==> src/rtl/key_click_classifier_pkg.sv <==
// Shared definitions for the key click classifier: FSM state codes, default
// timing constants and the saturating click-count helper.
package key_click_classifier_pkg;

  typedef enum logic [1:0] {
    ST_IDLE = 2'd0,
    ST_WAIT = 2'd1,
    ST_EMIT = 2'd2
  } state_e;

  // 250 ms window at a 50 MHz system clock
  localparam int DEFAULT_WINDOW_CYC = 12_500_000;
  localparam int DEFAULT_MAX_CLICKS = 3;

  function automatic int sat_inc(input int cnt, input int max_val);
    int res;
    if (cnt >= max_val) begin
      res = max_val;
    end else begin
      res = cnt + 1;
    end
    return res;
  endfunction

endpackage

==> src/rtl/key_click_classifier_click_window_timer.sv <==
// Inter-press window timer: counts idle cycles of an open click sequence and
// raises a registered expire strobe once the count reaches WINDOW_CYC-1.
module click_window_timer #(
  parameter int WINDOW_CYC = 12_500_000,
  localparam int TMR_W = $clog2(WINDOW_CYC)
) (
  input  logic CLK,
  input  logic RSTn,
  input  logic clear,
  input  logic enable,
  output logic expire
);

  logic [TMR_W-1:0] timer_r;
  logic [TMR_W-1:0] timer_nxt_s;

  // Next timer value: clear has priority over counting
  always_comb begin
    timer_nxt_s = timer_r;
    if (clear) begin
      timer_nxt_s = {TMR_W{1'b0}};
    end else if (enable) begin
      timer_nxt_s = timer_r + TMR_W'(1);
    end else begin
      timer_nxt_s = timer_r;
    end
  end

  // Timer register; expire is precomputed so it tracks the registered count
  always_ff @(posedge CLK or negedge RSTn) begin
    if (!RSTn) begin
      timer_r <= {TMR_W{1'b0}};
      expire  <= 1'b0;
    end else begin
      timer_r <= timer_nxt_s;
      expire  <= (timer_nxt_s == TMR_W'(WINDOW_CYC - 1));
    end
  end

endmodule

==> src/rtl/key_click_classifier.sv <==
// Groups debounced press pulses into single/double/multi click events.
// Optional Click_Cnt output is enabled by defining CLICK_CNT_OUT_EN.
module key_click_classifier
  import key_click_classifier_pkg::*;
#(
  parameter int WINDOW_CYC = DEFAULT_WINDOW_CYC,
  parameter int MAX_CLICKS = DEFAULT_MAX_CLICKS,
  localparam int CNT_W = $clog2(MAX_CLICKS + 1)
) (
  input  logic             CLK,
  input  logic             RSTn,
  input  logic             Press_Pulse,
  output logic             Single_Sig,
  output logic             Double_Sig,
  output logic             Multi_Sig,
  output logic             Busy
`ifdef CLICK_CNT_OUT_EN
  ,
  output logic [CNT_W-1:0] Click_Cnt
`endif
);

  state_e           state_r;
  logic [CNT_W-1:0] count_r;
  logic [CNT_W-1:0] count_inc_s;
  logic             timer_clear_s;
  logic             timer_en_s;
  logic             timer_expire_s;

  // Timer only runs in WAIT with no press; any press or other state restarts it
  always_comb begin
    count_inc_s   = CNT_W'(sat_inc(int'(count_r), MAX_CLICKS));
    timer_clear_s = Press_Pulse || (state_r != ST_WAIT);
    timer_en_s    = (state_r == ST_WAIT) && !Press_Pulse && !timer_expire_s;
  end

  click_window_timer #(
    .WINDOW_CYC (WINDOW_CYC)
  ) u_window_timer (
    .CLK    (CLK),
    .RSTn   (RSTn),
    .clear  (timer_clear_s),
    .enable (timer_en_s),
    .expire (timer_expire_s)
  );

  // Sequence FSM, click counter and registered event/busy outputs
  always_ff @(posedge CLK or negedge RSTn) begin
    if (!RSTn) begin
      state_r    <= ST_IDLE;
      count_r    <= {CNT_W{1'b0}};
      Single_Sig <= 1'b0;
      Double_Sig <= 1'b0;
      Multi_Sig  <= 1'b0;
      Busy       <= 1'b0;
`ifdef CLICK_CNT_OUT_EN
      Click_Cnt  <= {CNT_W{1'b0}};
`endif
    end else begin
      Single_Sig <= 1'b0;
      Double_Sig <= 1'b0;
      Multi_Sig  <= 1'b0;
      case (state_r)
        ST_IDLE: begin
          if (Press_Pulse) begin
            count_r <= CNT_W'(1);
            state_r <= ST_WAIT;
            Busy    <= 1'b1;
          end else begin
            state_r <= ST_IDLE;
            Busy    <= 1'b0;
          end
        end
        ST_WAIT: begin
          // A press on the expiry cycle wins and reopens the window
          if (Press_Pulse) begin
            count_r <= count_inc_s;
            state_r <= ST_WAIT;
            Busy    <= 1'b1;
          end else if (timer_expire_s) begin
            state_r <= ST_EMIT;
            Busy    <= 1'b0;
            if (count_r == CNT_W'(1)) begin
              Single_Sig <= 1'b1;
            end else if (count_r == CNT_W'(2)) begin
              Double_Sig <= 1'b1;
            end else begin
              Multi_Sig <= 1'b1;
            end
`ifdef CLICK_CNT_OUT_EN
            Click_Cnt <= count_r;
`endif
          end else begin
            state_r <= ST_WAIT;
            Busy    <= 1'b1;
          end
        end
        ST_EMIT: begin
          if (Press_Pulse) begin
            count_r <= CNT_W'(1);
            state_r <= ST_WAIT;
            Busy    <= 1'b1;
          end else begin
            state_r <= ST_IDLE;
            Busy    <= 1'b0;
          end
        end
        default: begin
          state_r <= ST_IDLE;
          count_r <= {CNT_W{1'b0}};
          Busy    <= 1'b0;
        end
      endcase
    end
  end

endmodule

==> config.mk <==
export PLATFORM = asap7
export DESIGN_NAME = key_click_classifier
export DESIGN_NICKNAME = d
export VERILOG_FILES = /design/src/rtl/key_click_classifier_pkg.sv /design/src/rtl/key_click_classifier_click_window_timer.sv /design/src/rtl/key_click_classifier.sv
export SDC_FILE = /design/constraint.sdc
export NUM_CORES = 1
export LEC_CHECK = 0
export BUFFER_PORTS_ARGS = -buffer_cell BUFx2_ASAP7_75t_R
export CAP_MARGIN = 5
export CORE_MARGIN = 2.5
export CORE_UTILIZATION = 50
export CORNER = TC
export DETAILED_ROUTE_END_ITERATION = 12
export PLACE_DENSITY = 0.78
export SKIP_CTS_REPAIR_TIMING = 1
export SYNTH_ARGS = -nofsm -noshare
export SYNTH_HDL_FRONTEND = slang
export SYNTH_SLANG_ARGS = --single-unit
export TNS_END_PERCENT = 100
==> constraint.sdc <==
# times in ps, capacitances in fF
create_clock -name CLK -period 530 [get_ports CLK]
set_clock_uncertainty 20 [all_clocks]
set_input_delay 0 -clock CLK [delete_from_list [all_inputs] [get_ports CLK]]
set_output_delay 0 -clock CLK [all_outputs]
set_load 2 [all_outputs]
==> impl_results.md, run 1 <==
* Final Cycle Share at 79.4%
* Final nets at 217
* Post-synth top area share at roughly 48%
* Residual DRC at 0
* Final Util at approximately 63%
* Boundary Pins at 7
* Fmax at approximately 2400 MHz
* Clock transition time at the flip-flop clock pins of the worst setup and hold paths at about 32 ps
* Worst Setup SP: u_window_timer.timer_r[1]
* Post-Synthesis Cells at around 170
* Crit path kind: flip-flop to flip-flop
* Core area at roughly 48 um2
* Drt initial violations at 26
* Area Growth Syn to Fin at 18.0%
* Post-DP HPWL at approximately 320 um
* Total CTS buffers at 5
* Tightest Hold Check Type: input port to asynchronous set/reset pin
* Fill cell count at 223
* Tot Pwr at approximately 0.00011 W
* Vias in the first global route at 1607
* Hold WS at 8.73 ps
* Fin. Hold Viols at 0
* Seq/Total Area, Yosys at between 40% and 50%
* Die area at 147 um2
* Root buffer cell: BUFx2
* Largest net degree at the start of global routing at 33
* DR vias at 1698
* Worst r2r dst: u_window_timer.expire
* Worst-Skew Late Latency at 52 ps
* Fin area at 30.0 um2
* Worst Reg2Reg Path Length in Cells at 7
* Setup TNS Final at 0 ps
* Die Height at around 12 um
* WL per Instance at 1.66 um
* CTS tree: built
* Status: finished clean
* Cell Area, Synth at 25.5 um2
* Clock Tree Buf Depth at 2
* Syn_area_per_cell at approximately 0.15 um2
* Synth Warn # at 1
* Slew headroom at 57.4%
* Yosys reg bits at 32
* Crit path capture type: flip-flop
* Share of cells above drive strength 1 at 32.6%
* Num rows at 25
* FF-to-FF setup slack at 109 ps
* Gp weighted congestion at 0.489
* Area occupied by multi-input gates at approximately 12 um2
* Crit path DAT at between 400 and 500 ps
* Worst-Margin Slew at 136 ps
* P_leak at 21.3 nW
* Gr ovfl total at 0
* Final ANT Viol Nets at 0
* PD cells at 3500 nW/um2
* CP Capture Point: u_window_timer.expire
* First-pass GRT wire length at about 740 um
* Die span in x at 12.1 um
* CTS Sinks at 32
* Inserted Diodes at 0
* Placed Area at 28.5 um2
* Fraction of registers with async set/reset at 100%
* Worst flop-to-flop path startpoint: u_window_timer.timer_r[1]
* Final Max Tran Viols at 0
* Peak VDD IR at 1510 uV
* RSZ-0062 raised after global routing: false
* Pre-Repair DR Iteration Count at 2
* Number of max-cap violations at 0
* Worst Setup Start Kind: flip-flop
* Top FF cell, synth: DFFASRHQNx1
* Synth area leader: DFFASRHQNx1
* CP Max Fanout at 10
* Commonest cells after routing, fill and taps aside: DFFASRHQNx1, TIEHIx1, BUFx2, INVx1, OR3x1
* Total wire length at 439 um
* Count of cell types in the netlist at 28
* FF/Latch Area at 12.1 um2
* Global-route usage over all layers at approximately 3.7%
* Top cells by area, synth: DFFASRHQNx1, XOR2x2, OR3x1
* IO Port Bufs at 6
* H-Tree Depth at 2
* Final Critical Period at 421 ps
* Finish-stage setup viols at 0
* CP required at 545 ps
* Post-DR vias/cell at 6.41
* Initial Utilization at 53.3%
[power breakdown]
| part | internal (W) | leakage, nW | switching (W) |
|---|---|---|---|
| logic | 0.00000215 | 15.4 | 0.00000528 |
| clock network | 0.0000316 | 1.19 | 0.0000239 |
| registers | 0.0000416 | 4.73 | 0.000000620 |
| total | 0.0000753 | 21.3 | 0.0000298 |
[cells in the mapped netlist, types with 2 or more instances]
library cell	instances
AND2x2	13
AND3x1	11
AND5x1	2
AND5x2	3
AO21x1	5
AOI21x1	2
BUFx2	4
DFFASRHQNx1	32
INVx1	15
NAND2x1	6
NOR2x1	3
OA211x2	2
OA21x2	2
OAI21x1	7
OR2x2	7
OR3x1	15
OR3x2	2
OR4x1	7
OR5x1	6
XNOR2x2	3
XOR2x2	11
[layout make-up]
cell class,count,area share (%)
tie,32,4.66
multi-input combinational,112,40.9
sequential,32,40.4
inverter,16,2.38
clock buffer,8,3.15
timing repair buffer,15,3.69
tap,50,4.85
[flip-flops by register name (all words and copies together) (netlist names)]
| name | cells |
|---|---|
| u_window_timer.timer_r | 24 |
| count_r | 2 |
| state_r | 2 |
| Double_Sig | 1 |
| Multi_Sig | 1 |
| Single_Sig | 1 |
| u_window_timer.expire | 1 |
[critical path: stages, from the launching register on]
cell	delay [ps]
DFFASRHQNx1	71
OR2x2	36
OR4x1	65
OR3x1	49
XOR2x2	42
AND5x2	39
AND5x2	41
AND5x2	40
[worst min-delay path by stage]
| stage | endpoint | slack [ps] | cells past startpoint |
|---|---|---|---|
| 6_report | u_window_timer.timer_r[19] | 9 | 5 |
| 2_1_floorplan | Double_Sig | -41 | 0 |
| 3_5_place_dp | u_window_timer.timer_r[19] | 9 | 1 |
| 5_1_grt | u_window_timer.timer_r[23] | 11 | 5 |
| 3_3_place_gp | u_window_timer.timer_r[19] | 8 | 1 |
| 4_1_cts | u_window_timer.timer_r[19] | -53 | 1 |
[cell families (layout without fill, tap and decap cells)]
logic type / after synthesis / count (layout) / share of synthesized area (%)
flip-flops: 32 / 32 / 47.6
AO/OA/AOI/OAI: 20 / 20 / 8.59
other: 1 / 32 / 0.172
XOR/XNOR: 14 / 14 / 8.82
buffers and inverters: 20 / 39 / 3.95
AND/OR/NAND/NOR: 78 / 78 / 30.9
[through the flow]
step,instances,setup WS [ps]
after floorplan,196,124
after global placement,249,119
after detailed placement,249,113
after CTS,257,110
after global routing,265,98.7
final,265,109
[routing by layer]
metal  routed length, um  vias up  track usage (%)
M1                     -      646                -
M2                   157      939             7.86
M3                   239      104             7.88
M4                    35        9             1.28
M5                     7        0            0.873
M6                     0        0                0
M7                     0        -                0
Power figures use the tool's default switching activity.
==> run 2: changes to the inputs <==
--- a/config.mk
+++ b/config.mk
@@ -5,13 +5,14 @@
 export SDC_FILE = /design/constraint.sdc
 export NUM_CORES = 1
 export LEC_CHECK = 0
+export ABC_AREA = 1
 export BUFFER_PORTS_ARGS = -buffer_cell BUFx2_ASAP7_75t_R
 export CAP_MARGIN = 5
 export CORE_MARGIN = 2.5
 export CORE_UTILIZATION = 50
 export CORNER = TC
 export DETAILED_ROUTE_END_ITERATION = 12
-export PLACE_DENSITY = 0.78
+export PLACE_DENSITY = 0.8
 export SKIP_CTS_REPAIR_TIMING = 1
 export SYNTH_ARGS = -nofsm -noshare
 export SYNTH_HDL_FRONTEND = slang
==> constraint.sdc (replaced) <==
# times in ps, capacitances in fF
create_clock -name CLK -period 350 [get_ports CLK]
set_clock_uncertainty 20 [all_clocks]
set_input_delay 0 -clock CLK [delete_from_list [all_inputs] [get_ports CLK]]
set_output_delay 0 -clock CLK [all_outputs]
set_load 2 [all_outputs]
==> run 2 against run 1 <==
- sequential power increased by 51%
- global-route usage increased by 0.54 points
- non-clock buffer count increased by 18
- sequential share of layout area decreased by 11 points
- synthesized cell count increased by 65%
- utilization decreased by 1.5 points
- clock power increased by 53%
- final cell count increased by 50%
- critical endpoint unchanged
- largest cell class unchanged
- largest power group unchanged
==> impl_results.md, run 2 <==
* Status: finished clean
* Worst-Margin Slew at 138 ps (+1.35 ps)
* Inserted Diodes at 0 (unchanged)
* Fin area at 41.3 um2 (+38%)
* FF/Latch Area at 12.1 um2 (unchanged)
* Largest net degree at the start of global routing at 33 (unchanged)
* Clock transition time at the flip-flop clock pins of the worst setup and hold paths at 33 ps (about the same)
* Worst Reg2Reg Path Length in Cells at 12 (+5)
* Gr ovfl total at 0 (unchanged)
* H-Tree Depth at 2 (unchanged)
* Post-synth top area share at 34.5% (-13 points)
* Synth Warn # at 1 (unchanged)
* Global-route usage over all layers at 4.25% (+0.54 points)
* Biggest register: u_window_timer.timer_r
* CP Capture Point: u_window_timer.expire
* IO Port Bufs at 6 (unchanged)
* Critical-path top delay cell: DFFASRHQNx1
* Worst r2r dst: u_window_timer.expire
* Crit path capture type: flip-flop
* Setup TNS Final at 0 ps (unchanged)
* Seq/Total Area, Yosys at 34.5% (-13 points)
* RSZ-0062 raised after global routing: false
* Clock Tree Buf Depth at 2 (unchanged)
* Share of cells above drive strength 1 at 23.7% (-8.9 points)
* Total CTS buffers at 5 (unchanged)
* Top FF cell, synth: DFFASRHQNx1
* CP Cell Sequence: INVx3 > NOR2x2 > NAND2x2 > NOR2x1 > NAND2x2 > NOR2x2 > AND2x2 > NOR2x2 > NAND2x2 > NOR2x1 > NAND3x1 > NOR2x2
* DR vias at 2313 (+36%)
* Fraction of registers with async set/reset at 100% (unchanged)
* Die span in x at 13.4 um (+10%)
* Count of cell types in the netlist at 27 (-3.6%)
* Drt initial violations at 61 (+130%)
* Final setup margin at 13.0 ps (-96.2 ps)
* Peak VDD IR at 1440 uV (-4.1%)
* First-pass GRT wire length at 1010 um (+36%)
* Largest regs: u_window_timer.timer_r (24), count_r (2), state_r (2)
* CTS Sinks at 32 (unchanged)
* Initial Utilization at 52.2% (-1.2 points)
* Synth top cells by count: NOR2x1, NAND2x1, INVx1
* Final Max Tran Viols at 0 (unchanged)
* Die area at 179 um2 (+22%)
* Commonest cells after routing, fill and taps aside: NOR2x1, NAND2x1, INVx1, DFFASRHQNx1, TIEHIx1
* Fin cells at 398 (+50%)
* Post-DP HPWL at 479 um (+48%)
* Pre-CTS setup slack at 11.9 ps (-101 ps)
* Total wire length at 608 um (+38%)
* Crit path DAT at 351 ps (-85 ps)
* Final Cycle Share at 96.3% (+17 points)
* Crit path kind: flip-flop to flip-flop
* Crit-path max cell delay at 70 ps (about the same)
* CTS tree: built
* Synth area leader: DFFASRHQNx1
* Pre-Repair DR Iteration Count at 4 (+2)
* Vias in the first global route at 2109 (+31%)
* Most common cell after layout, fill and taps aside: NOR2x1
* Root buffer cell: BUFx2
* Cell Area, Synth at 35.2 um2 (+38%)
* Die Height at 13.4 um (+10%)
* Yosys reg bits at 32 (unchanged)
* Worst Setup Start Kind: flip-flop
* Core area at 67.4 um2 (+41%)
* Post-DR vias/cell at 5.81 (-9.3%)
* CP most frequent cell: NOR2x2
* PD cells at 4130 nW/um2 (+18%)
* Fmax at 2970 MHz (+25%)
* CP required at 364 ps (-182 ps)
* Worst Setup SP: state_r[1]
* Boundary Pins at 7 (unchanged)
* Largest register FFs at 24 (unchanged)
* CP Max Fanout at 7 (-3)
* WL per Instance at 1.53 um (-7.8%)
* Number of max-cap violations at 0 (unchanged)
* Syn_area_per_cell at 0.129 um2 (-17%)
* Area occupied by multi-input gates at 20.3 um2 (+65%)
* Most common cell in the netlist: NOR2x1
* Dpl cells at 374 (+50%)
* Num rows at 30 (+20%)
* Placed Area at 39.1 um2 (+37%)
* Top cells by area, synth: DFFASRHQNx1, NOR2x1, NAND2x1
* Final ANT Viol Nets at 0 (unchanged)
* Slew headroom at 57.0% (-0.42 points)
* P_leak at 28.2 nW (+32%)
* Fin. Hold Viols at 0 (unchanged)
* Post-Synthesis Cells at 273 (+65%)
* Tightest Hold Check Type: input port to asynchronous set/reset pin
* Worst flop-to-flop path startpoint: state_r[1]
* FF-to-FF setup slack at 13 ps (-96 ps)
* Fill cell count at 333 (+49%)
* Final Critical Period at 337 ps (-83.8 ps)
* Residual DRC at 0 (unchanged)
* Worst-Skew Late Latency at 53 ps (about the same)
* Gp weighted congestion at 0.571 (+17%)
* Area Growth Syn to Fin at 17.6%
* Finish-stage setup viols at 0 (unchanged)
* Final nets at 340 (+57%)
[run 2: worst min-delay path by stage]
stage / from / end / slack, ps
after floorplan: RSTn / Double_Sig / -41
after global placement: RSTn / count_r[0] / 10
after detailed placement: RSTn / Double_Sig / 10
after CTS: RSTn / Double_Sig / -52
after global routing: RSTn / count_r[0] / 10
final: RSTn / count_r[0] / 7
[run 2: logic make-up (layout without fill, tap and decap cells)]
kind of cell	Yosys count	in the layout	share of synthesized area, %
simple gates	154	154	45.6
buf+inv	51	85	7.51
flops	32	32	34.5
compound gates	29	29	9.54
xor+xnor	6	6	2.74
other cells	1	32	0.124
[run 2: area by class of cell]
cell class / count / area share, %
tie cells: 32 / 3.39
inverters: 44 / 4.80
flip-flops and latches: 32 / 29.3
clock buffers: 8 / 2.29
repair buffers: 33 / 6.77
well taps: 60 / 4.23
multi-input cells: 189 / 49.2
[run 2: where the power goes]
part           internal [W]   total, W  switching, W
Sequential        0.0000630  0.0000639   0.000000862
Clock             0.0000478  0.0000850     0.0000372
Combinational    0.00000732  0.0000218     0.0000145
[run 2: through the flow]
stage / util, % / total power [W] / hold WS [ps]
after floorplan: - / 0.0000798 / -41.2
after global placement: 58.1 / 0.0000849 / 10.5
after detailed placement: 58.1 / 0.0000851 / 9.65
after CTS: 59.5 / 0.000169 / -52.3
after global routing: 61.4 / 0.000177 / 9.57
final: 61.4 / 0.000171 / 7.03
[run 2: critical path: cells and delay by family, from the launching register on]
kind / cells / cell delay (ps)
buf+inv: 1 / 19
flops: 1 / 70
simple gates: 11 / 207
[run 2: per-layer routing]
layer | up-vias | wire length (um) | track usage [%]
M7 | - | 0 | 0
M1 | 932 | - | -
M5 | 0 | 17 | 1.40
M2 | 1277 | 240 | 9.91
M3 | 92 | 306 | 8.46
M6 | 0 | 0 | 0
M4 | 12 | 44 | 0.729
==> run 3: changes to the inputs <==
--- a/config.mk
+++ b/config.mk
@@ -11,8 +11,9 @@
 export CORE_MARGIN = 2.5
 export CORE_UTILIZATION = 50
 export CORNER = TC
+export CTS_CLUSTER_SIZE = 12
 export DETAILED_ROUTE_END_ITERATION = 12
-export PLACE_DENSITY = 0.8
+export PLACE_DENSITY = 0.77
 export SKIP_CTS_REPAIR_TIMING = 1
 export SYNTH_ARGS = -nofsm -noshare
 export SYNTH_HDL_FRONTEND = slang
==> constraint.sdc (replaced) <==
# times in ps, capacitances in fF
create_clock -name CLK -period 435 [get_ports CLK]
set_clock_uncertainty 20 [all_clocks]
set_input_delay 0 -clock CLK [delete_from_list [all_inputs] [get_ports CLK]]
set_output_delay 0 -clock CLK [all_outputs]
set_load 2 [all_outputs]
==> run 3 against run 2 <==
- final cell count is 4.3% lower
- utilization is 2.7 points lower
- global-route usage is 0.11 points lower
- setup slack better by 51 ps
- count of clock-buffer cells in the layout is 1 lower
- first-iteration DRC count is 26% lower
- sequential cell count stayed put
- critical path depth is 3 lower
- maximum frequency is 9.3% lower
- critical path type unchanged
==> impl_results.md, run 3 (same netlist as run 2, synthesis figures left out) <==
* Worst r2r dst: u_window_timer.expire
* Residual DRC at 0 (unchanged)
* Num rows at 30 (unchanged)
* Area Growth Syn to Fin at 12.4%
* Global-route usage over all layers at 4.14% (-0.11 points)
* Tot Pwr at 0.000122 W (-29%)
* Largest register FFs at 24 (unchanged)
* Root buffer cell: BUFx2
* Largest regs: u_window_timer.timer_r (24), count_r (2), state_r (2)
* Vias in the first global route at 2028 (-3.8%)
* Crit path kind: flip-flop to flip-flop
* Core area at 67.4 um2 (unchanged)
* Clock Tree Buf Depth at 2 (unchanged)
* Worst-Margin Slew at 153 ps (+15.9 ps)
* Final nets at 323 (-5.0%)
* Switch Pwr at 0.0000430 W (-18%)
* Commonest cells after routing, fill and taps aside: NOR2x1, NAND2x1, INVx1, DFFASRHQNx1, TIEHIx1
* FF-to-FF setup slack at 64 ps (+51 ps)
* H-Tree Depth at 2 (unchanged)
* Gp weighted congestion at 0.550 (-3.6%)
* WL per Instance at 1.55 um (+1.2%)
* Crit path capture type: flip-flop
* Switching Share at 35.3% (+4.5 points)
* Worst Setup Start Kind: flip-flop
* Boundary Pins at 7 (unchanged)
* Number of max-cap violations at 0 (unchanged)
* Cell Int Power at 0.0000787 W (-33%)
* Crit path DAT at 392 ps (+41 ps)
* Flop pwr share at 42.8% (+5.4 points)
* Biggest register: u_window_timer.timer_r
* Die area at 179 um2 (unchanged)
* Fin cells at 381 (-4.3%)
* CTS Sinks at 32 (unchanged)
* Pre-Repair DR Iteration Count at 4 (unchanged)
* Inserted Diodes at 0 (unchanged)
* Logic pwr share at 11.4% (-1.4 points)
* Die span in x at 13.4 um (unchanged)
* Final Cycle Share at 85.4% (-11 points)
* Fin. Hold Viols at 0 (unchanged)
* CP Max Fanout at 6 (-1)
* Total wire length at 589 um (-3.1%)
* Final Critical Period at 371 ps (+34.4 ps)
* Post-DP HPWL at 469 um (-2.2%)
* Dpl cells at 365 (-2.4%)
* Share of cells above drive strength 1 at 19.6% (-4.0 points)
* PD cells at 3080 nW/um2 (-25%)
* Worst Reg2Reg Path Length in Cells at 9 (-3)
* RSZ-0062 raised after global routing: false
* Most common cell after layout, fill and taps aside: NOR2x1
* Worst-Skew Late Latency at 53 ps (about the same)
* IO Port Bufs at 6 (unchanged)
* First-pass GRT wire length at 966 um (-4.0%)
* Die Height at 13.4 um (unchanged)
* Post-DR vias/cell at 5.80 (-0.28%)
* Initial Utilization at 52.2% (unchanged)
* CP required at 456 ps (+92 ps)
* Worst flop-to-flop path startpoint: u_window_timer.expire
* CTS tree: built
* Clock transition time at the flip-flop clock pins of the worst setup and hold paths at 33 ps (about the same)
* Largest net degree at the start of global routing at 33 (unchanged)
* DR vias at 2208 (-4.5%)
* Finish-stage setup viols at 0 (unchanged)
* Status: finished clean
* P_leak at 25.0 nW (-12%)
* Drt initial violations at 45 (-26%)
* Final ANT Viol Nets at 0 (unchanged)
* Tightest Hold Check Type: input port to asynchronous set/reset pin
* Fmax at 2690 MHz (-9.3%)
* Gr ovfl total at 0 (unchanged)
* Clock Power Share at 45.8% (-4.0 points)
* Setup TNS Final at 0 ps (unchanged)
* Peak VDD IR at 1060 uV (-27%)
* Slew headroom at 52.1% (-5.0 points)
* Final Max Tran Viols at 0 (unchanged)
* Total CTS buffers at 5 (unchanged)
-- run 3: changes by cell type in the layout (fill, tap and decap cells not counted) --
| cell | change |
|---|---|
| BUFx3 | -15 |
| BUFx6f | -2 |
| BUFx10 | -1 |
| BUFx2 | +1 |
| BUFx8 | -1 |
| INVx3 | +1 |
-- run 3: metal layers --
metal / GRT usage, % / vias up / wire length [um]
M2: 9.55 / 1206 / 237
M4: 1.06 / 13 / 46
M1: - / 898 / -
M3: 8.21 / 91 / 293
M6: 0 / 0 / 0
M7: 0 / - / 0
M5: 1.17 / 0 / 11
-- run 3: stage by stage --
stage | worst slack (ps) | util, % | area [um2] | hold slack (ps)
after CTS | 63.9 | 57.8 | 38.9 | -52.8
after global placement | 69.1 | 56.7 | 38.2 | 9.07
after global routing | 45.4 | 58.7 | 39.5 | 12.2
after floorplan | 114 | - | 36.5 | -41.2
after detailed placement | 65.9 | 56.7 | 38.2 | 9.07
final | 63.6 | 58.7 | 39.5 | 4.11
-- run 3: area by class of cell --
class | instances | area, um2
fill | 391 | 27.8
multi-input combinational | 189 | 20.3
sequential | 32 | 12.1
inverter | 44 | 1.98
tap | 60 | 1.75
tie | 32 | 1.40
timing repair buffer | 16 | 1.20
clock buffer | 7 | 0.642
clock inverter | 1 | 0.0729
-- run 3: power by group through the flow --
stage               clock [W]  sequential (W)  combinational, W
finish              0.0000558       0.0000522         0.0000138
global route        0.0000590       0.0000522         0.0000148
CTS                 0.0000558       0.0000522         0.0000127
detailed placement          0       0.0000540         0.0000127
global placement            0       0.0000540         0.0000127
floorplan                   0       0.0000535         0.0000107
-- run 3: worst max-delay path by stage --
stage | start | end
global placement | u_window_timer.expire | u_window_timer.expire
finish | u_window_timer.expire | u_window_timer.expire
detailed placement | u_window_timer.expire | u_window_timer.expire
CTS | u_window_timer.expire | u_window_timer.expire
floorplan | u_window_timer.timer_r[2] | u_window_timer.expire
global route | u_window_timer.expire | u_window_timer.expire
-- run 3: critical path: stages (launching register included) --
cell and delay, ps:
DFFASRHQNx1 95, INVx2 38, NOR3x1 39, NAND2x1 43, NOR3x1 29, AOI21x1 21, OAI21x1 18, NOR3x1 22
NAND3x1 18, NOR2x2 12
